--- config.mk ---
export PLATFORM = asap7
export DESIGN_NAME = word_packer
export DESIGN_NICKNAME = d
export VERILOG_FILES = /design/src/rtl/word_packer_pkg.sv /design/src/rtl/packer_out_slot.sv /design/src/rtl/word_packer.sv
export SDC_FILE = /design/constraint.sdc
export NUM_CORES = 1
export LEC_CHECK = 0
export BUFFER_PORTS_ARGS = -buffer_cell BUFx2_ASAP7_75t_R
export CAP_MARGIN = 20
export CORE_AREA = 1 1 6 6.2
export CORNER = BC
export CTS_CLUSTER_DIAMETER = 50
export CTS_CLUSTER_SIZE = 20
export DETAILED_ROUTE_END_ITERATION = 16
export DIE_AREA = 0 0 7 7.2
export PLACE_DENSITY = 0.74
export SETUP_SLACK_MARGIN = 15.0
export SYNTH_ARGS = -nofsm -noshare
export SYNTH_HDL_FRONTEND = slang
export SYNTH_SLANG_ARGS = --single-unit
export TNS_END_PERCENT = 5
--- constraint.sdc ---
# times in ps, capacitances in fF
create_clock -name clk -period 130 [get_ports clk]
set_input_delay 19.5 -clock clk [delete_from_list [all_inputs] [get_ports clk]]
set_output_delay 19.5 -clock clk [all_outputs]
set_load 5 [all_outputs]
--- src/rtl/word_packer_pkg.sv ---
// Shared definitions for the word_packer slice: width helper, pack limit, FSM states.
package word_packer_pkg;

   localparam int MAX_PACK = 16;

   typedef enum logic {
      FILL  = 1'b0,
      STALL = 1'b1
   } state_e;

   function automatic int clog2_f(input int n);
      int r;
      r = 0;
      for (int i = 0; i < 31; i++) begin
         if ((1 << i) < n) r = i + 1;
      end
      return r;
   endfunction

endpackage

--- src/rtl/packer_out_slot.sv ---
// Single-entry valid/ready output register: load takes priority, accept empties the slot,
// otherwise data and valid hold. The caller only loads when the slot is free or being accepted.
module packer_out_slot
   import word_packer_pkg::*;
#(
   parameter int W = 8
) (
   input  logic         clk,
   input  logic         rst,
   input  logic         load,
   input  logic [W-1:0] load_data,
   input  logic         out_ready,
   output logic         out_valid,
   output logic [W-1:0] out_data
);

   logic         valid_q, valid_d;
   logic [W-1:0] data_q, data_d;

   always_comb begin
      valid_d = valid_q;
      data_d  = data_q;
      if (load) begin
         valid_d = 1'b1;
         data_d  = load_data;
      end else if (valid_q && out_ready) begin
         valid_d = 1'b0;
      end
   end

   always_ff @(posedge clk) begin
      if (rst) begin
         valid_q <= 1'b0;
         data_q  <= '0;
      end else begin
         valid_q <= valid_d;
         data_q  <= data_d;
      end
   end

   assign out_valid = valid_q;
   assign out_data  = data_q;

endmodule

--- src/rtl/word_packer.sv ---
// Drains IN_W-bit buffer entries and packs PACK of them (first entry in the low lanes) into one
// OUT_W-bit valid/ready word. Optional partial-word flush is enabled by PACKER_FLUSH_EN.
module word_packer
   import word_packer_pkg::*;
#(
   parameter int IN_W  = 2,
   parameter int PACK  = 4,
   parameter int OUT_W = IN_W * PACK
) (
   input  logic             clk,
   input  logic             rst,
   input  logic             src_busy,
   output logic             src_rd_e,
   input  logic [IN_W-1:0]  src_rd_data,
   output logic             out_valid,
   output logic [OUT_W-1:0] out_data,
`ifdef PACKER_FLUSH_EN
   input  logic                        flush,
   output logic [clog2_f(PACK+1)-1:0]  out_lanes,
`endif
   input  logic             out_ready
);

   localparam int CNT_W = clog2_f(PACK);
   localparam int ACC_W = (PACK - 1) * IN_W;
`ifdef PACKER_FLUSH_EN
   localparam int LN_W   = clog2_f(PACK + 1);
   localparam int SLOT_W = OUT_W + LN_W;
`else
   localparam int SLOT_W = OUT_W;
`endif

   // STALL is registered as "last lane pending and slot occupied"; reads are
   // blocked only while out_ready is also low, so a same-cycle accept frees the path.
   state_e           state_q, state_d;
   logic [CNT_W-1:0] cnt_q, cnt_d;
   logic [ACC_W-1:0] acc_q, acc_d, acc_m;
   logic             stall, take, full, load, valid_next;
   logic [OUT_W-1:0] load_word;
   logic [SLOT_W-1:0] slot_in, slot_out;

`ifdef PACKER_FLUSH_EN
   logic            pend_q, pend_d;
   logic            slot_free, flush_req, has_lanes;
   logic [LN_W-1:0] lanes;
`endif

   always_comb begin
      stall     = (state_q == STALL) && !out_ready;
      take      = src_busy && !stall && !rst;
      full      = take && (cnt_q == CNT_W'(PACK - 1));
      acc_m     = acc_q;
      for (int i = 0; i < PACK - 1; i++) begin
         if (take && (cnt_q == CNT_W'(i))) acc_m[i*IN_W +: IN_W] = src_rd_data;
      end
      load      = full;
      load_word = {src_rd_data, acc_q};
`ifdef PACKER_FLUSH_EN
      slot_free = !out_valid || out_ready;
      flush_req = flush || pend_q;
      has_lanes = (cnt_q != '0) || take;
      lanes     = full ? LN_W'(PACK) : (LN_W'(cnt_q) + LN_W'(take));
      pend_d    = 1'b0;
      // A flush that cannot load yet is remembered; further reads keep filling lanes meanwhile.
      if (!full && flush_req && has_lanes) begin
         if (slot_free) begin
            load      = 1'b1;
            load_word = {{IN_W{1'b0}}, acc_m};
         end else begin
            pend_d = 1'b1;
         end
      end
      slot_in = {lanes, load_word};
`else
      slot_in = load_word;
`endif
      cnt_d = cnt_q + CNT_W'(take);
      acc_d = acc_m;
      if (load) begin
         cnt_d = '0;
         acc_d = '0;
      end
      valid_next = load || (out_valid && !out_ready);
      state_d    = ((cnt_d == CNT_W'(PACK - 1)) && valid_next) ? STALL : FILL;
   end

   always_ff @(posedge clk) begin
      if (rst) begin
         state_q <= FILL;
         cnt_q   <= '0;
         acc_q   <= '0;
`ifdef PACKER_FLUSH_EN
         pend_q  <= 1'b0;
`endif
      end else begin
         state_q <= state_d;
         cnt_q   <= cnt_d;
         acc_q   <= acc_d;
`ifdef PACKER_FLUSH_EN
         pend_q  <= pend_d;
`endif
      end
   end

   packer_out_slot #(.W(SLOT_W)) u_slot (
      .clk       (clk),
      .rst       (rst),
      .load      (load),
      .load_data (slot_in),
      .out_ready (out_ready),
      .out_valid (out_valid),
      .out_data  (slot_out)
   );

   assign src_rd_e = take;
   assign out_data = slot_out[OUT_W-1:0];
`ifdef PACKER_FLUSH_EN
   assign out_lanes = slot_out[OUT_W +: LN_W];
`endif

endmodule

--- asap7_excerpts/config.mk ---
# Excerpt of asap7/config.mk
# A value set with ?= is a default, which the design's own settings replace.
export DONT_USE_CELLS          = *x1p*_ASAP7* *xp*_ASAP7*
export DONT_USE_CELLS          += SDF* ICG*
export MIN_ROUTING_LAYER       ?= M2
export MIN_CLK_ROUTING_LAYER   ?= M4
export MAX_ROUTING_LAYER       ?= M7
--- asap7_excerpts/tech.lef ---
# Excerpt of asap7/lef/asap7_tech_1x_201209.lef
LAYER M2
  TYPE ROUTING ;
  DIRECTION HORIZONTAL ;
  WIDTH 0.018 ;
  PITCH 0.045 0.036 ;
END M2
LAYER M3
  TYPE ROUTING ;
  DIRECTION VERTICAL ;
  PITCH 0.036 ;
  WIDTH 0.018 ;
END M3
LAYER M4
  TYPE ROUTING ;
  DIRECTION HORIZONTAL ;
  PITCH 0.048 ;
  WIDTH 0.024 ;
END M4
LAYER M5
  TYPE ROUTING ;
  DIRECTION VERTICAL ;
  PITCH 0.048 ;
  WIDTH 0.024 ;
END M5
LAYER M6
  TYPE ROUTING ;
  DIRECTION HORIZONTAL ;
  PITCH 0.064 ;
  WIDTH 0.032 ;
END M6
LAYER M7
  TYPE ROUTING ;
  DIRECTION VERTICAL ;
  PITCH 0.064 ;
  WIDTH 0.032 ;
  TYPE ROUTING ;
  DIRECTION VERTICAL ;
END M7
# Excerpt of asap7/lef/asap7sc7p5t_28_R_1x_220121a.lef
SITE asap7sc7p5t
  CLASS CORE ;
  SIZE 0.054 BY 0.270 ;
END asap7sc7p5t
--- asap7_excerpts/setRC.tcl ---
# Excerpt of asap7/setRC.tcl
# kohm/um and fF/um, for estimates until the routed wires are extracted.
set_layer_rc -layer M2 -resistance 4.62311E-02 -capacitance 1.84542E-01
set_layer_rc -layer M3 -resistance 3.63251E-02 -capacitance 1.53955E-01
set_layer_rc -layer M4 -resistance 2.03083E-02 -capacitance 1.89434E-01
set_layer_rc -layer M5 -resistance 1.93005E-02 -capacitance 1.71593E-01
set_layer_rc -layer M6 -resistance 1.18619E-02 -capacitance 1.76146E-01
set_layer_rc -layer M7 -resistance 1.25311E-02 -capacitance 1.47030E-01
set_wire_rc -signal -resistance 3.23151E-02 -capacitance 1.73323E-01
set_wire_rc -clock -resistance 5.13971E-02 -capacitance 1.44549E-01
--- asap7_excerpts/cells.lib ---
/* Excerpt of the cell library that the flow read, with its values unchanged. Cells: for some kinds
   of gate, the type with the most total area after synthesis of the first run. Some cells of the
   worst setup path after layout of the first run are included. Some of that path's arcs have their
   delay table, with only the index points near the path's slews and loads. All files have the units
   and conditions of the first. Other cells, attributes and tables are omitted. */
/* asap7/lib/NLDM/asap7sc7p5t_INVBUF_RVT_FF_nldm_220122.lib.gz */
library (asap7sc7p5t_INVBUF_RVT_FF_nldm_211120) {
  delay_model : table_lookup;
  capacitive_load_unit (1,ff);
  leakage_power_unit : "1pW";
  time_unit : "1ps";
  voltage_unit : "1V";
  nom_temperature : 0;
  nom_voltage : 0.77;
  operating_conditions (PVT_0P77V_0C) {
    process : 1;
    temperature : 0;
    voltage : 0.77;
  }
  lu_table_template (delay_template_7x7_x1) {
    variable_1 : input_net_transition;
    variable_2 : total_output_net_capacitance;
  }
  cell (BUFx6f_ASAP7_75t_R) {
    area : 0.1458;
    leakage_power () {
      value : 260.93;
    }
    pin (Y) {
      direction : output;
      function : "A";
      max_capacitance : 184.32;
      timing () {
        related_pin : "A";
        timing_sense : positive_unate;
        timing_type : combinational;
        cell_fall (delay_template_7x7_x1) {
          index_1 ("5, 10");
          index_2 ("2.88, 5.76");
          values ( \
            "11.6621, 13.293", \
            "13.3651, 14.9841" \
          );
        }
      }
    }
    pin (A) {
      direction : input;
      capacitance : 1.33316;
      rise_capacitance : 1.33316;
      fall_capacitance : 1.32962;
    }
  }
  cell (INVx1_ASAP7_75t_R) {
    area : 0.04374;
    leakage_power () {
      value : 32.6162;
    }
    pin (Y) {
      direction : output;
      function : "!A";
      max_capacitance : 46.08;
    }
    pin (A) {
      direction : input;
      capacitance : 0.683716;
      rise_capacitance : 0.683678;
      fall_capacitance : 0.683716;
    }
  }
}
/* asap7/lib/NLDM/asap7sc7p5t_OA_RVT_FF_nldm_211120.lib.gz */
library (asap7sc7p5t_OA_RVT_FF_nldm_211120) {
  lu_table_template (delay_template_7x7_x1) {
    variable_1 : input_net_transition;
    variable_2 : total_output_net_capacitance;
  }
  cell (OA211x2_ASAP7_75t_R) {
    area : 0.11664;
    leakage_power () {
      value : 109.87;
    }
    pin (Y) {
      direction : output;
      function : "(A1 * B * C) + (A2 * B * C)";
      max_capacitance : 92.16;
    }
    pin (A1) {
      direction : input;
      capacitance : 0.541166;
      rise_capacitance : 0.536639;
      fall_capacitance : 0.541166;
    }
    pin (A2) {
      direction : input;
      capacitance : 0.570419;
      rise_capacitance : 0.570067;
      fall_capacitance : 0.570419;
    }
    pin (B) {
      direction : input;
      capacitance : 0.437017;
      rise_capacitance : 0.437017;
      fall_capacitance : 0.430291;
    }
    pin (C) {
      direction : input;
      capacitance : 0.447261;
      rise_capacitance : 0.447261;
      fall_capacitance : 0.439142;
    }
  }
  cell (OA21x2_ASAP7_75t_R) {
    area : 0.10206;
    pin (Y) {
      direction : output;
      function : "(A1 * B) + (A2 * B)";
      max_capacitance : 92.16;
      timing () {
        related_pin : "A2";
        timing_sense : positive_unate;
        timing_type : combinational;
        cell_fall (delay_template_7x7_x1) {
          index_1 ("5, 10, 20");
          index_2 ("1.44, 2.88");
          values ( \
            "16.8908, 19.3758", \
            "18.2879, 20.7219", \
            "21.2878, 23.7336" \
          );
        }
      }
    }
    pin (A1) {
      direction : input;
      capacitance : 0.618357;
      rise_capacitance : 0.61012;
      fall_capacitance : 0.618357;
    }
    pin (A2) {
      direction : input;
      capacitance : 0.64849;
      rise_capacitance : 0.64849;
      fall_capacitance : 0.648421;
    }
    pin (B) {
      direction : input;
      capacitance : 0.636321;
      rise_capacitance : 0.636321;
      fall_capacitance : 0.629252;
    }
  }
}
/* asap7/lib/NLDM/asap7sc7p5t_SIMPLE_RVT_FF_nldm_211120.lib.gz */
library (asap7sc7p5t_SIMPLE_RVT_FF_nldm_250407) {
  lu_table_template (delay_template_7x7) {
    variable_1 : input_net_transition;
    variable_2 : total_output_net_capacitance;
  }
  cell (AND2x4_ASAP7_75t_R) {
    area : 0.1458;
    pin (Y) {
      direction : output;
      function : "(A * B)";
      max_capacitance : 184.32;
      timing () {
        related_pin : "B";
        timing_sense : positive_unate;
        timing_type : combinational;
        cell_fall (delay_template_7x7) {
          index_1 ("10, 20");
          index_2 ("2.88, 5.76, 11.52");
          values ( \
            "15.0591, 17.2763, 21.0805", \
            "18.1853, 20.4022, 24.2237" \
          );
        }
      }
    }
    pin (A) {
      direction : input;
      capacitance : 1.12829;
      rise_capacitance : 1.12829;
      fall_capacitance : 1.10568;
    }
    pin (B) {
      direction : input;
      capacitance : 1.0873;
      rise_capacitance : 1.08537;
      fall_capacitance : 1.0873;
    }
  }
  cell (OR3x1_ASAP7_75t_R) {
    area : 0.08748;
    cell_leakage_power : 72.8067;
    leakage_power () {
      value : 72.8067;
    }
    pin (Y) {
      direction : output;
      function : "(A) + (B) + (C)";
      max_capacitance : 46.08;
    }
    pin (A) {
      direction : input;
      capacitance : 0.653695;
      rise_capacitance : 0.653695;
      fall_capacitance : 0.652467;
    }
    pin (B) {
      direction : input;
      capacitance : 0.613187;
      rise_capacitance : 0.60146;
      fall_capacitance : 0.613187;
    }
    pin (C) {
      direction : input;
      capacitance : 0.646268;
      rise_capacitance : 0.633163;
      fall_capacitance : 0.646268;
    }
  }
}
/* asap7/lib/NLDM/asap7sc7p5t_SEQ_RVT_FF_nldm_220123.lib */
library (asap7sc7p5t_SEQ_RVT_FF_nldm_220123) {
  lu_table_template (delay_template_7x7) {
    variable_1 : input_net_transition;
    variable_2 : total_output_net_capacitance;
  }
  cell (DFFHQNx1_ASAP7_75t_R) {
    area : 0.2916;
    leakage_power () {
      value : 150.698;
    }
    pin (QN) {
      direction : output;
      function : "IQN";
      max_capacitance : 46.08;
      timing () {
        related_pin : "CLK";
        timing_sense : non_unate;
        timing_type : rising_edge;
        cell_fall (delay_template_7x7) {
          index_1 ("20, 40, 80");
          index_2 ("0.72, 1.44, 2.88");
          values ( \
            "36.461, 40.0331, 45.8049", \
            "40.3932, 43.9543, 49.7248", \
            "45.564, 49.1282, 54.8955" \
          );
        }
      }
    }
    pin (CLK) {
      direction : input;
      capacitance : 0.52201;
      rise_capacitance : 0.517449;
      fall_capacitance : 0.52201;
    }
    pin (D) {
      direction : input;
      capacitance : 0.62135;
      rise_capacitance : 0.62135;
      fall_capacitance : 0.619256;
    }
    ff (IQN,IQNN) {
      clocked_on : "CLK";
      next_state : "!D";
    }
  }
}
* Cells and area after synthesis of the first run, for the excerpt's cell types
Cells by type:
- DFFHQNx1 | count 18, total area 5.249 um^2
- OA211x2 | count 12, total area 1.400 um^2
- INVx1 | count 18, total area 0.787 um^2
- OR3x1 | count 9, total area 0.787 um^2
- OA21x2 | count 7, total area 0.714 um^2
- BUFx6f | count 3, total area 0.437 um^2
- types not in the excerpt (13) | count 22, total area 2.289 um^2
- all cells | count 89, total area 11.664 um^2

* Slew, load and delay along the final worst setup path of the first run
With extracted wires. A load is pins plus wire; the timer also models wire resistance, so a delay can differ from the table's value at that load.
Launch: path kind reg2out, launch clock arrival 32.6 ps
Arc by arc:
- DFFHQNx1 | timing arc CLK -> QN, edge in and out rise -> fall, input wire delay 0.0 ps, input slew 22.4 ps, load capacitance 1.42 fF, cell delay 40.4 ps
- OA21x2 | timing arc A2 -> Y, edge in and out fall -> fall, input wire delay 0.1 ps, input slew 17.2 ps, load capacitance 2.26 fF, cell delay 21.7 ps
- AND2x4 | timing arc B -> Y, edge in and out fall -> fall, input wire delay 0.3 ps, input slew 10.5 ps, load capacitance 1.77 fF, cell delay 14.3 ps
- BUFx6f | timing arc A -> Y, edge in and out fall -> fall, input wire delay 0.3 ps, input slew 7.0 ps, load capacitance 5.10 fF, cell delay 13.4 ps
End of the path: arrival time 123.5 ps, required time 110.5 ps, path slack -13.0 ps

==> results.md, run 1 <==
* Power density cells at 25100 nW/um^2
* Outcome: finished with violations
* Peak clock frequency supported by timing at 6.994 GHz
* Slew Limit Headroom at 0.8449
* CTS Hold Buffers Added at 0
* Utilization after layout at 0.6033
* Path type of the worst setup path: flip-flop to output pin
* Buffers plus inverters on the worst setup path at 1
* Iteration-0 DRC count of the detailed router at 12
* Die outline width at 7 um
* Root buffer cell: BUFx2_ASAP7_75t_R
* Classification of the worst-slack hold path: input pin to flip-flop
* Overall global routing resource usage at 0.05099
* Count of boundary I/O pins at 16
* Worst-case reg-to-reg path depth at 5
* Leftover overflow at the end of global routing at 0
* Number of nets in the layout at 119
* Slew @ Worst Pin at 49.63 ps
* Vias after detailed routing at 809
* Detailed Place HPWL at 149.4 um
* Pre-CTS WS at -8.550 ps
* Max-slew violations at 0
* Total power of the final layout at 365.6 uW
* First-pass GRT wire length at 334 um
* Number of distinct standard cells referenced by the synthesized netlist at 19
* Total clock buffers created by CTS at 3
* Max stage delay on crit path at 40 ps
* Type of destination of the critical path: output pin
* Ratio of cells with drive above 1 in the final layout at 0.4685
* Setup repair after global routing missed its margin: true
* Required time of the critical path at 111 ps
* Total of endpoints with negative setup slack in the final report at 8
* Clock transition at the registers of the reported paths at 22 ps
* Post-synthesis net count at 95
* First-pass DRT Iterations at 2
* Filler cells at 135
* Crit path max fanout at 2
* Yosys synthesis warning count at 1
* Area growth from synthesis to layout at 24.87%
* Average detailed-routed wire length per instance at 1.293 um
* Via-per-instance ratio at 5.503
* CP cell instances: OA21x2, AND2x4, BUFx6f
* Worst-case register-to-register setup slack at -5 ps
* Start point of the worst min-delay path: out_ready
* Max-cap violations at 0
* Post-synthesis instance area at 11.66 um^2
* Flop and latch count out of synthesis at 18
* Worst reg2reg path startpoint: state_q
* Core ar. at 24.14 um^2
* Standby leakage power at 0.009599 uW
* Count of mapped cells out of synthesis at 89
* Number of global-route vias before repair at 811
* Die area at 50.40 um^2
* Hold WS at 6.210 ps
* Smallest setup slack after layout at -12.97 ps
* DRC violations left at 0
* Pin count of the biggest net entering global routing at 17
* Data arrival time of the critical path at 123 ps
* CTS sink cnt at 18
* Clock latency on the worst-skew pair at 33 ps
* Number of rows created at floorplan at 18
* Chip Height at 7.200 um
* Antenna Cells at 0
* Antenna-violating nets left at 0
* Hold Vio Cnt, Final at 0
* Final clock period utilization by the worst path at 1.100
* Count of buffers inserted at the top-level ports at 15
* Worst-case clock buffer depth at 2
* Failing checks: setup timing
* Syn_area_per_cell at 0.1311 um^2
* H-tree levels at 1
* Worst reg2reg path endpoint: acc_q[1]
* Worst hold path endpoint: state_q
* Kind of start point of the critical path: flip-flop
* Final Routed Wirelength at 190 um
* Count of cells along the worst hold path at 3
* Peak ir drop on the vdd network at 7.967 mV
* Period minus WS final at 143.0 ps
* Crit-path slowest cell: DFFHQNx1_ASAP7_75t_R
* Crit-path leading delay family: flip-flops
* Clock tree from TritonCTS: built
* Final clock skew at 2.405 ps
* Initial Util at 0.4831
* Global placement routability congestion at 0.4778
* Register area share after synthesis at 0.4500
==> where the power goes <==
| part | switching (uW) | internal [uW] |
|---|---|---|
| logic | 29.4 | 26.2 |
| clock network | 61.6 | 31.6 |
| registers | 1.99 | 215 |
==> cells in the final DEF (no fill, tap or decap) <==
cell type,n
DFFHQNx1_ASAP7_75t_R,18
INVx1_ASAP7_75t_R,17
BUFx3_ASAP7_75t_R,17
OA211x2_ASAP7_75t_R,12
OR3x1_ASAP7_75t_R,8
BUFx2_ASAP7_75t_R,8
OA21x2_ASAP7_75t_R,7
NOR2x1_ASAP7_75t_R,3
OR4x1_ASAP7_75t_R,3
AND3x1_ASAP7_75t_R,3
AND4x1_ASAP7_75t_R,3
AO21x1_ASAP7_75t_R,2
BUFx6f_ASAP7_75t_R,2
AND2x4_ASAP7_75t_R,1
OAI21x1_ASAP7_75t_R,1
OR3x2_ASAP7_75t_R,1
NOR2x2_ASAP7_75t_R,1
INVx2_ASAP7_75t_R,1
XNOR2x2_ASAP7_75t_R,1
OA31x2_ASAP7_75t_R,1
NAND2x1_ASAP7_75t_R,1
==> routing by layer <==
metal,vias to the layer above,wire length [um],global-route usage
M7,-,0,0
M6,0,0,0
M1,348,-,-
M3,28,92,0.1008
M2,423,73,0.1053
M4,10,14,0.01885
M5,0,10,0.02498
==> per-stage QoR <==
step           setup TNS [ps]  instance area [um^2]  instances
6_report               -27.06                 14.57        147
5_1_grt                -44.45                 14.57        147
4_1_cts                -15.71                 14.55        147
3_5_place_dp           -73.86                 13.88        142
3_3_place_gp           -56.87                 13.88        142
2_1_floorplan          -139.3                 11.66         89
==> state kept, by name, summed over array words and instances (netlist names) <==
name	count
u_slot.out_valid	1
state_q	1
u_slot.out_data	8
cnt_q	2
acc_q	6
==> final cells by class <==
type                    count  area, um^2  area share
well taps                  36       1.050     0.07207
multi-input cells          48       5.103      0.3504
flip-flops and latches     18       5.249      0.3604
clock buffers               3      0.2187     0.01502
inverters                  18      0.8019     0.05506
repair buffers             24       2.143      0.1471
==> worst max-delay path by stage <==
stage | from | end | slack (ps) | depth (start not counted)
3_3_place_gp | cnt_q[0] | u_slot.out_data[2] | -7 | 3
5_1_grt | state_q | src_rd_e | -15 | 3
4_1_cts | state_q | src_rd_e | -11 | 3
6_report | state_q | src_rd_e | -13 | 3
3_5_place_dp | cnt_q[0] | u_slot.out_data[2] | -9 | 3
2_1_floorplan | cnt_q[0] | u_slot.out_data[4] | -14 | 5
==> synthesized netlist by cell type <==
| master | n | area share |
|---|---|---|
| BUFx2_ASAP7_75t_R | 1 | 0.0063 |
| INVx1_ASAP7_75t_R | 18 | 0.068 |
| OA21x2_ASAP7_75t_R | 7 | 0.061 |
| NOR2x2_ASAP7_75t_R | 1 | 0.013 |
| AND3x1_ASAP7_75t_R | 3 | 0.023 |
| OA31x2_ASAP7_75t_R | 1 | 0.019 |
| AO21x1_ASAP7_75t_R | 2 | 0.015 |
| NAND2x1_ASAP7_75t_R | 1 | 0.0075 |
| OAI21x1_ASAP7_75t_R | 1 | 0.010 |
| DFFHQNx1_ASAP7_75t_R | 18 | 0.45 |
| XNOR2x2_ASAP7_75t_R | 1 | 0.014 |
| OR3x1_ASAP7_75t_R | 9 | 0.068 |
| NOR2x1_ASAP7_75t_R | 3 | 0.023 |
| BUFx6f_ASAP7_75t_R | 3 | 0.038 |
| AND4x1_ASAP7_75t_R | 3 | 0.026 |
| BUFx3_ASAP7_75t_R | 1 | 0.0075 |
| OR4x1_ASAP7_75t_R | 3 | 0.026 |
| AND2x2_ASAP7_75t_R | 1 | 0.0075 |
| OA211x2_ASAP7_75t_R | 12 | 0.12 |
==> timing repair <==
item                                    4_1_cts  5_1_grt
cloned                                        0        0
setup buffers                                 2        0
pin swaps                                    10        1
gates resized for setup                      14        1
endpoints found under the setup margin       28       28
==> cells by family after synthesis <==
logic type	synth area share
XOR/XNOR	0.01375
buffers and inverters	0.1188
flip-flops	0.4500
AND/OR/NAND/NOR	0.1925
AO/OA/AOI/OAI	0.2250
==> tightest hold or removal path, stage by stage <==
cell and delay (ps):
BUFx2_ASAP7_75t_R 14, OR4x1_ASAP7_75t_R 13, NOR2x1_ASAP7_75t_R 6
Power figures use the tool's default switching activity.
==> inputs of run 2 (changes only) <==
SKIP_CTS_REPAIR_TIMING = 1   (was not set)
==> run 2 against run 1 <==
The run still ends with setup timing unresolved. Power is essentially flat. Setup slack lost 2.0 ps. Worst hold slack is essentially flat. Largest power group unchanged.
==> results.md, run 2 (synthesis gave the netlist of run 1 again) <==
* Outcome: finished with violations
* Failing checks: setup timing
* Antenna-violating nets left at 0 (unchanged)
* Required time of the critical path at 111 ps (about the same)
* Reg power frac at 0.593 (about the same)
* Crit-path leading delay family: flip-flops
* Area growth from synthesis to layout at 24.87% (unchanged)
* Count of buffers inserted at the top-level ports at 15 (unchanged)
* Instance count on the critical path at 3 (unchanged)
* Period minus WS final at 145.0 ps (+2.008 ps)
* Worst-case reg-to-reg path depth at 5 (unchanged)
* Vias after detailed routing at 815 (+0.74%)
* Global placement routability congestion at 0.4778 (unchanged)
* Pre-CTS WS at -8.550 ps (unchanged)
* Proportion of total power due to net switching at 0.2543 (about the same)
* Internal power of the cells at 272.5 uW (about the same)
* Number of nets in the layout at 119 (unchanged)
* Peak ir drop on the vdd network at 7.965 mV (about the same)
* Type of destination of the critical path: output pin
* First-pass GRT wire length at 328 um (-1.8%)
* Count of boundary I/O pins at 16 (unchanged)
* Leftover overflow at the end of global routing at 0 (unchanged)
* Max stage delay on crit path at 42 ps (+2 ps)
* Pin count of the biggest net entering global routing at 17 (unchanged)
* Final Routed Wirelength at 194 um (+2.1%)
* Chip Height at 7.200 um (unchanged)
* Max-cap violations at 0 (unchanged)
* Crit-path slowest cell: DFFHQNx1_ASAP7_75t_R
* Overall global routing resource usage at 0.05012 (-0.0008692)
* Flip-flop count of the largest register, all copies and words added at 8 (unchanged)
* Number of rows created at floorplan at 18 (unchanged)
* Buffers plus inverters on the worst setup path at 1 (unchanged)
* Worst Setup SP: state_q
* Count of cells along the worst hold path at 3 (unchanged)
* Data arrival time of the critical path at 125 ps (+2 ps)
* Path type of the worst setup path: flip-flop to output pin
* Clock transition at the registers of the reported paths at 22 ps (about the same)
* Most frequent standard cell in the layout excluding fill and tap cells: DFFHQNx1_ASAP7_75t_R
* Peak clock frequency supported by timing at 6.898 GHz (-1.4%)
* Smallest setup slack after layout at -14.98 ps (-2.009 ps)
* Worst-case register-to-register setup slack at -7 ps (-2 ps)
* Total of endpoints with negative setup slack in the final report at 12 (+4)
* Final clock period utilization by the worst path at 1.115 (+0.01545)
* Core ar. at 24.14 um^2 (unchanged)
* Detailed Place HPWL at 149.4 um (unchanged)
* Iteration-0 DRC count of the detailed router at 8 (-4)
* Slew Limit Headroom at 0.8443 (about the same)
* Initial Util at 0.4831 (unchanged)
* Die area at 50.40 um^2 (unchanged)
* Worst setup path end: src_rd_e
* Number of global-route vias before repair at 816 (+0.62%)
* Root buffer cell: BUFx2_ASAP7_75t_R
* Clock tree from TritonCTS: built
* Clock latency on the worst-skew pair at 33 ps (about the same)
* Worst-case clock buffer depth at 2 (unchanged)
* Final non-filler cell total at 147 (unchanged)
* Max-slew violations at 0 (unchanged)
* DRC violations left at 0 (unchanged)
* Die outline width at 7 um (unchanged)
* Via-per-instance ratio at 5.544 (+0.74%)
* Total clock buffers created by CTS at 3 (unchanged)
* Switching power of the nets at 92.93 uW (about the same)
* Slew @ Worst Pin at 49.82 ps (+0.1906 ps)
* Share of power burned in the clock network at 0.255 (about the same)
* Classification of the worst-slack hold path: input pin to flip-flop
* Setup repair after global routing missed its margin: true
* Worst reg2reg path endpoint: acc_q[1]
* Worst reg2reg path startpoint: state_q
* Filler cells at 136 (+0.74%)
* Most frequent cells in the layout: DFFHQNx1_ASAP7_75t_R, INVx1_ASAP7_75t_R, BUFx3_ASAP7_75t_R
* Crit path max fanout at 2 (unchanged)
* Final clock skew at 2.406 ps (+0.001590 ps)
* CTS sink cnt at 18 (unchanged)
* Power density cells at 25090 nW/um^2 (about the same)
* Storage element area at 5.249 um^2 (unchanged)
* Logic gate share of total power at 0.152 (about the same)
* Kind of start point of the critical path: flip-flop
* Hold Vio Cnt, Final at 0 (unchanged)
* Post-placement cell area at 13.88 um^2 (unchanged)
* Multi-input combinational cell area at 5.103 um^2 (unchanged)
* First-pass DRT Iterations at 2 (unchanged)
* Antenna Cells at 0 (unchanged)
* Standby leakage power at 0.009599 uW (unchanged)
* Average detailed-routed wire length per instance at 1.320 um (+2.1%)
* Final standard cell area without fillers at 14.57 um^2 (unchanged)
* Ratio of cells with drive above 1 in the final layout at 0.4685 (unchanged)
* CP cell instances: OA21x2, AND2x4, BUFx6f
* H-tree levels at 1 (unchanged)
* Placed cell count at 142 (unchanged)
* Setup_tns at -50.14 ps (-23.08 ps)
run 2: power groups by stage:
stage / clock network, uW / registers [uW] / logic [uW]
after floorplan: 0 / 225 / 39.9
final: 93.1 / 217 / 55.7
after global routing: 97.9 / 217 / 58.3
after detailed placement: 0 / 225 / 52.3
after CTS: 93.8 / 217 / 52.5
after global placement: 0 / 225 / 51.6
run 2: worst min-delay path by stage:
stage	end	slack, ps	start
3_3_place_gp	state_q	43	out_ready
2_1_floorplan	cnt_q[0]	16	rst
3_5_place_dp	state_q	43	out_ready
6_report	state_q	6	out_ready
4_1_cts	state_q	6	out_ready
5_1_grt	state_q	7	out_ready
run 2: worst min-delay path: stages:
cell	delay, ps
BUFx2_ASAP7_75t_R	14
OR4x1_ASAP7_75t_R	13
NOR2x1_ASAP7_75t_R	6
run 2: cell type report:
type,instances,share of cell area
clock buffers,3,0.01502
inverters,18,0.05506
multi-input cells,48,0.3504
flip-flops and latches,18,0.3604
well taps,36,0.07207
repair buffers,24,0.1471
run 2: per-stage QoR:
step / power [uW] / utilization / hold slack [ps]
2_1_floorplan: 264.9 / - / 15.85
3_3_place_gp: 276.8 / 0.5749 / 42.81
3_5_place_dp: 277.5 / 0.5749 / 43.11
4_1_cts: 363.0 / 0.5839 / 6.044
5_1_grt: 373.2 / 0.6033 / 7.275
6_report: 365.5 / 0.6033 / 6.161
run 2: layer usage:
metal / vias up / global-route usage / routed length [um]
M1: 348 / - / -
M2: 427 / 0.1024 / 75
M3: 30 / 0.1002 / 95
M4: 10 / 0.01885 / 14
M5: 0 / 0.02412 / 8
M6: 0 / 0 / 0
M7: - / 0 / 0
==> inputs of run 3 (changes only) <==
ABC_AREA = 1   (was not set)
CORE_AREA = 1 1 6.4 6.6   (was 1 1 6 6.2)
DIE_AREA = 0 0 7.4 7.6   (was 0 0 7 7.2)
==> run 3 against run 2 <==
The flow still finishes with violations (setup timing). Utilization rose by 1.1 points. Sequential cell count unchanged. Clock power grew 30%. Critical path type unchanged. Power increased by 7.8%. Synthesized cell count rose by 15%. Via count up 12%. Highest routed layer unchanged. Die area grew 12%. Fmax down 5.3%. Register-to-register slack got worse by 9.5 ps. Worst hold slack worse by 1.1 ps.
==> results.md, run 3 <==
* Outcome: finished with violations
* Failing checks: setup timing
* Number of global-route vias before repair at 915 (+12%)
* Most frequent cells in the layout: BUFx3_ASAP7_75t_R, DFFHQNx1_ASAP7_75t_R, INVx1_ASAP7_75t_R
* Logic gate share of total power at 0.148 (-0.004)
* Antenna Cells at 0 (unchanged)
* Worst-case register-to-register setup slack at -17 ps (-10 ps)
* Cell type with the largest total area after synthesis: DFFHQNx1_ASAP7_75t_R
* Worst setup path end: src_rd_e
* Type of destination of the critical path: output pin
* Required time of the critical path at 111 ps (about the same)
* Leftover overflow at the end of global routing at 0 (unchanged)
* Power density cells at 22200 nW/um^2 (-12%)
* Yosys synthesis warning count at 1 (unchanged)
* Worst Setup SP: state_q
* Syn_area_per_cell at 0.1377 um^2 (+5.0%)
* Proportion of total power due to net switching at 0.2775 (+0.02321)
* Die area at 56.24 um^2 (+12%)
* Number of distinct standard cells referenced by the synthesized netlist at 18 (-1)
* Path type of the worst setup path: flip-flop to output pin
* Initial Util at 0.4864 (+0.003285)
* Core ar. at 28.87 um^2 (+20%)
* Worst reg2reg path endpoint: u_slot.out_data[6]
* Final clock skew at 2.902 ps (+0.4957 ps)
* Register area share after synthesis at 0.3738 (-0.07617)
* Flop and latch count out of synthesis at 18 (unchanged)
* Count of buffers inserted at the top-level ports at 15 (unchanged)
* Post-synthesis async set-or-reset flop share at 0 (unchanged)
* Chip Height at 7.600 um (+5.6%)
* Clock latency on the worst-skew pair at 34 ps (+2 ps)
* Total power of the final layout at 393.8 uW (+7.8%)
* First-pass DRT Iterations at 2 (unchanged)
* Leading cell type by number of instances after synthesis: DFFHQNx1_ASAP7_75t_R
* CTS sink cnt at 18 (unchanged)
* Post-synthesis instance area at 14.04 um^2 (+20%)
* Switching power of the nets at 109.3 uW (+18%)
* Slew @ Worst Pin at 36.47 ps (-13.36 ps)
* Share of power burned in the clock network at 0.306 (+0.051)
* Detailed Place HPWL at 181.9 um (+22%)
* Hold Vio Cnt, Final at 0 (unchanged)
* Classification of the worst-slack hold path: input pin to flip-flop
* Max-slew violations at 0 (unchanged)
* Vias after detailed routing at 912 (+12%)
* DRC violations left at 0 (unchanged)
* Post-synthesis net count at 108 (+14%)
* Final standard cell area without fillers at 17.74 um^2 (+22%)
* Most area-consuming cells after synthesis: DFFHQNx1_ASAP7_75t_R, AOI21x1_ASAP7_75t_R, NAND3x1_ASAP7_75t_R
* Pre-CTS WS at -6.496 ps (+2.054 ps)
* Clock transition at the registers of the reported paths at 25 ps (+3 ps)
* Pin count of the biggest net entering global routing at 11 (-6)
* Slew Limit Headroom at 0.8860 (+0.04174)
* Most frequent standard cell in the layout excluding fill and tap cells: BUFx3_ASAP7_75t_R
* Max-cap violations at 0 (unchanged)
* Smallest setup slack after layout at -23.10 ps (-8.124 ps)
* H-tree levels at 1 (unchanged)
* Final clock period utilization by the worst path at 1.178 (+0.06249)
* Kind of start point of the critical path: flip-flop
* Worst reg2reg path startpoint: state_q
* Clock tree from TritonCTS: built
* Share of the synthesized area in the top cell type at 0.3738 (-0.07617)
* Root buffer cell: BUFx2_ASAP7_75t_R
* First-pass GRT wire length at 377 um (+15%)
* Filler cells at 157 (+15%)
* Count of boundary I/O pins at 16 (unchanged)
* Period minus WS final at 153.1 ps (+8.124 ps)
* Total clock buffers created by CTS at 3 (unchanged)
* Number of nets in the layout at 138 (+16%)
* Iteration-0 DRC count of the detailed router at 8 (unchanged)
* Data arrival time of the critical path at 134 ps (+8 ps)
* Commonest register cell after synthesis: DFFHQNx1_ASAP7_75t_R
* Average detailed-routed wire length per instance at 1.316 um (-0.30%)
* Internal power of the cells at 284.5 uW (+4.4%)
* Worst-case clock buffer depth at 2 (unchanged)
* Leading post-synthesis cells by instance count: DFFHQNx1_ASAP7_75t_R, INVx1_ASAP7_75t_R, AOI21x1_ASAP7_75t_R
* Ratio of cells with drive above 1 in the final layout at 0.4122 (-0.05625)
* Final Routed Wirelength at 225 um (+16%)
* Area growth from synthesis to layout at 26.37%
* Peak ir drop on the vdd network at 12.87 mV (+62%)
* Multi-input combinational cell area at 7.159 um^2 (+40%)
* Crit path max fanout at 3 (+1)
* Total of endpoints with negative setup slack in the final report at 17 (+5)
* Setup repair after global routing missed its margin: true
* Placed cell count at 165 (+16%)
* Overall global routing resource usage at 0.05303 (+0.002902)
* Number of rows created at floorplan at 20 (+2)
* Peak clock frequency supported by timing at 6.532 GHz (-5.3%)
* Storage element area at 5.263 um^2 (+0.28%)
* Post-placement cell area at 16.81 um^2 (+21%)
* Antenna-violating nets left at 0 (unchanged)
* Reg power frac at 0.546 (-0.047)
* Flip-flop count of the largest register, all copies and words added at 8 (unchanged)
* Die outline width at 7.400 um (+5.7%)
* Standby leakage power at 0.01162 uW (+21%)
* Final non-filler cell total at 171 (+16%)
* Via-per-instance ratio at 5.333 (-3.8%)
* Global placement routability congestion at 0.4584 (-4.1%)
* Worst-case reg-to-reg path depth at 7 (+2)
* Count of mapped cells out of synthesis at 102 (+15%)
## run 3: cell types whose count changed after synthesis, moves of 6 or more
| cell | previous run | this run |
|---|---|---|
| OA21x2_ASAP7_75t_R | 7 | 0 |
| OA211x2_ASAP7_75t_R | 12 | 0 |
| OR3x1_ASAP7_75t_R | 9 | 0 |
| OAI21x1_ASAP7_75t_R | 1 | 7 |
| NAND3x1_ASAP7_75t_R | 0 | 7 |
| AOI21x1_ASAP7_75t_R | 0 | 12 |
## run 3: worst max-delay path: stages (launching register included)
cell	delay, ps
DFFHQNx1_ASAP7_75t_R	44
NOR2x2_ASAP7_75t_R	14
NOR2x2_ASAP7_75t_R	13
BUFx6f_ASAP7_75t_R	14
BUFx6f_ASAP7_75t_R	13
## run 3: how the worst min path moves through the flow
stage | start | end | slack, ps | depth (start not counted)
after floorplan | rst | u_slot.out_data[0] | 28 | 2
after global placement | src_rd_data[0] | u_slot.out_data[6] | 44 | 3
after detailed placement | src_rd_data[1] | u_slot.out_data[7] | 44 | 3
after CTS | src_rd_data[1] | u_slot.out_data[7] | 5 | 3
after global routing | src_rd_data[1] | u_slot.out_data[7] | 5 | 3
final | out_ready | u_slot.out_valid | 5 | 4
## run 3: logic make-up (layout without fill, tap and decap cells)
| logic type | Yosys count | count (layout) | share of synthesized area |
|---|---|---|---|
| AND/OR/NAND/NOR | 37 | 37 | 0.3136 |
| flip-flops | 18 | 18 | 0.3738 |
| AO/OA/AOI/OAI | 23 | 23 | 0.1828 |
| buffers and inverters | 24 | 53 | 0.1298 |
## run 3: per-layer routing
metal | vias to the layer above | routed length [um] | track usage
M1 | 377 | - | -
M2 | 472 | 85 | 0.1205
M3 | 48 | 111 | 0.09911
M4 | 15 | 17 | 0.01712
M5 | 0 | 9 | 0.02466
M6 | 0 | 0 | 0
M7 | - | 0 | 0
## run 3: power by group through the flow
stage	combinational [uW]	sequential [uW]	clock [uW]
after floorplan	44.6	223	0
after global placement	53.1	223	0
after detailed placement	53.6	223	0
after CTS	53.7	215	122
after global routing	60.3	215	127
final	58.1	215	121
## run 3: final cells by class
cell class / count / share of cell area
multi-input cells: 60 / 0.4035
repair buffers: 31 / 0.1619
well taps: 40 / 0.06574
inverters: 18 / 0.05341
flip-flops and latches: 18 / 0.2966
clock buffers: 4 / 0.01890
## run 3: through the flow
stage / hold slack (ps) / TNS, ps / util
final: 5.092 / -237.7 / 0.6146
after CTS: 4.969 / -80.74 / 0.5939
after global placement: 44.25 / -58.85 / 0.5823
after detailed placement: 44.06 / -85.61 / 0.5823
after global routing: 5.103 / -321.6 / 0.6146
after floorplan: 27.95 / -103.4 / -
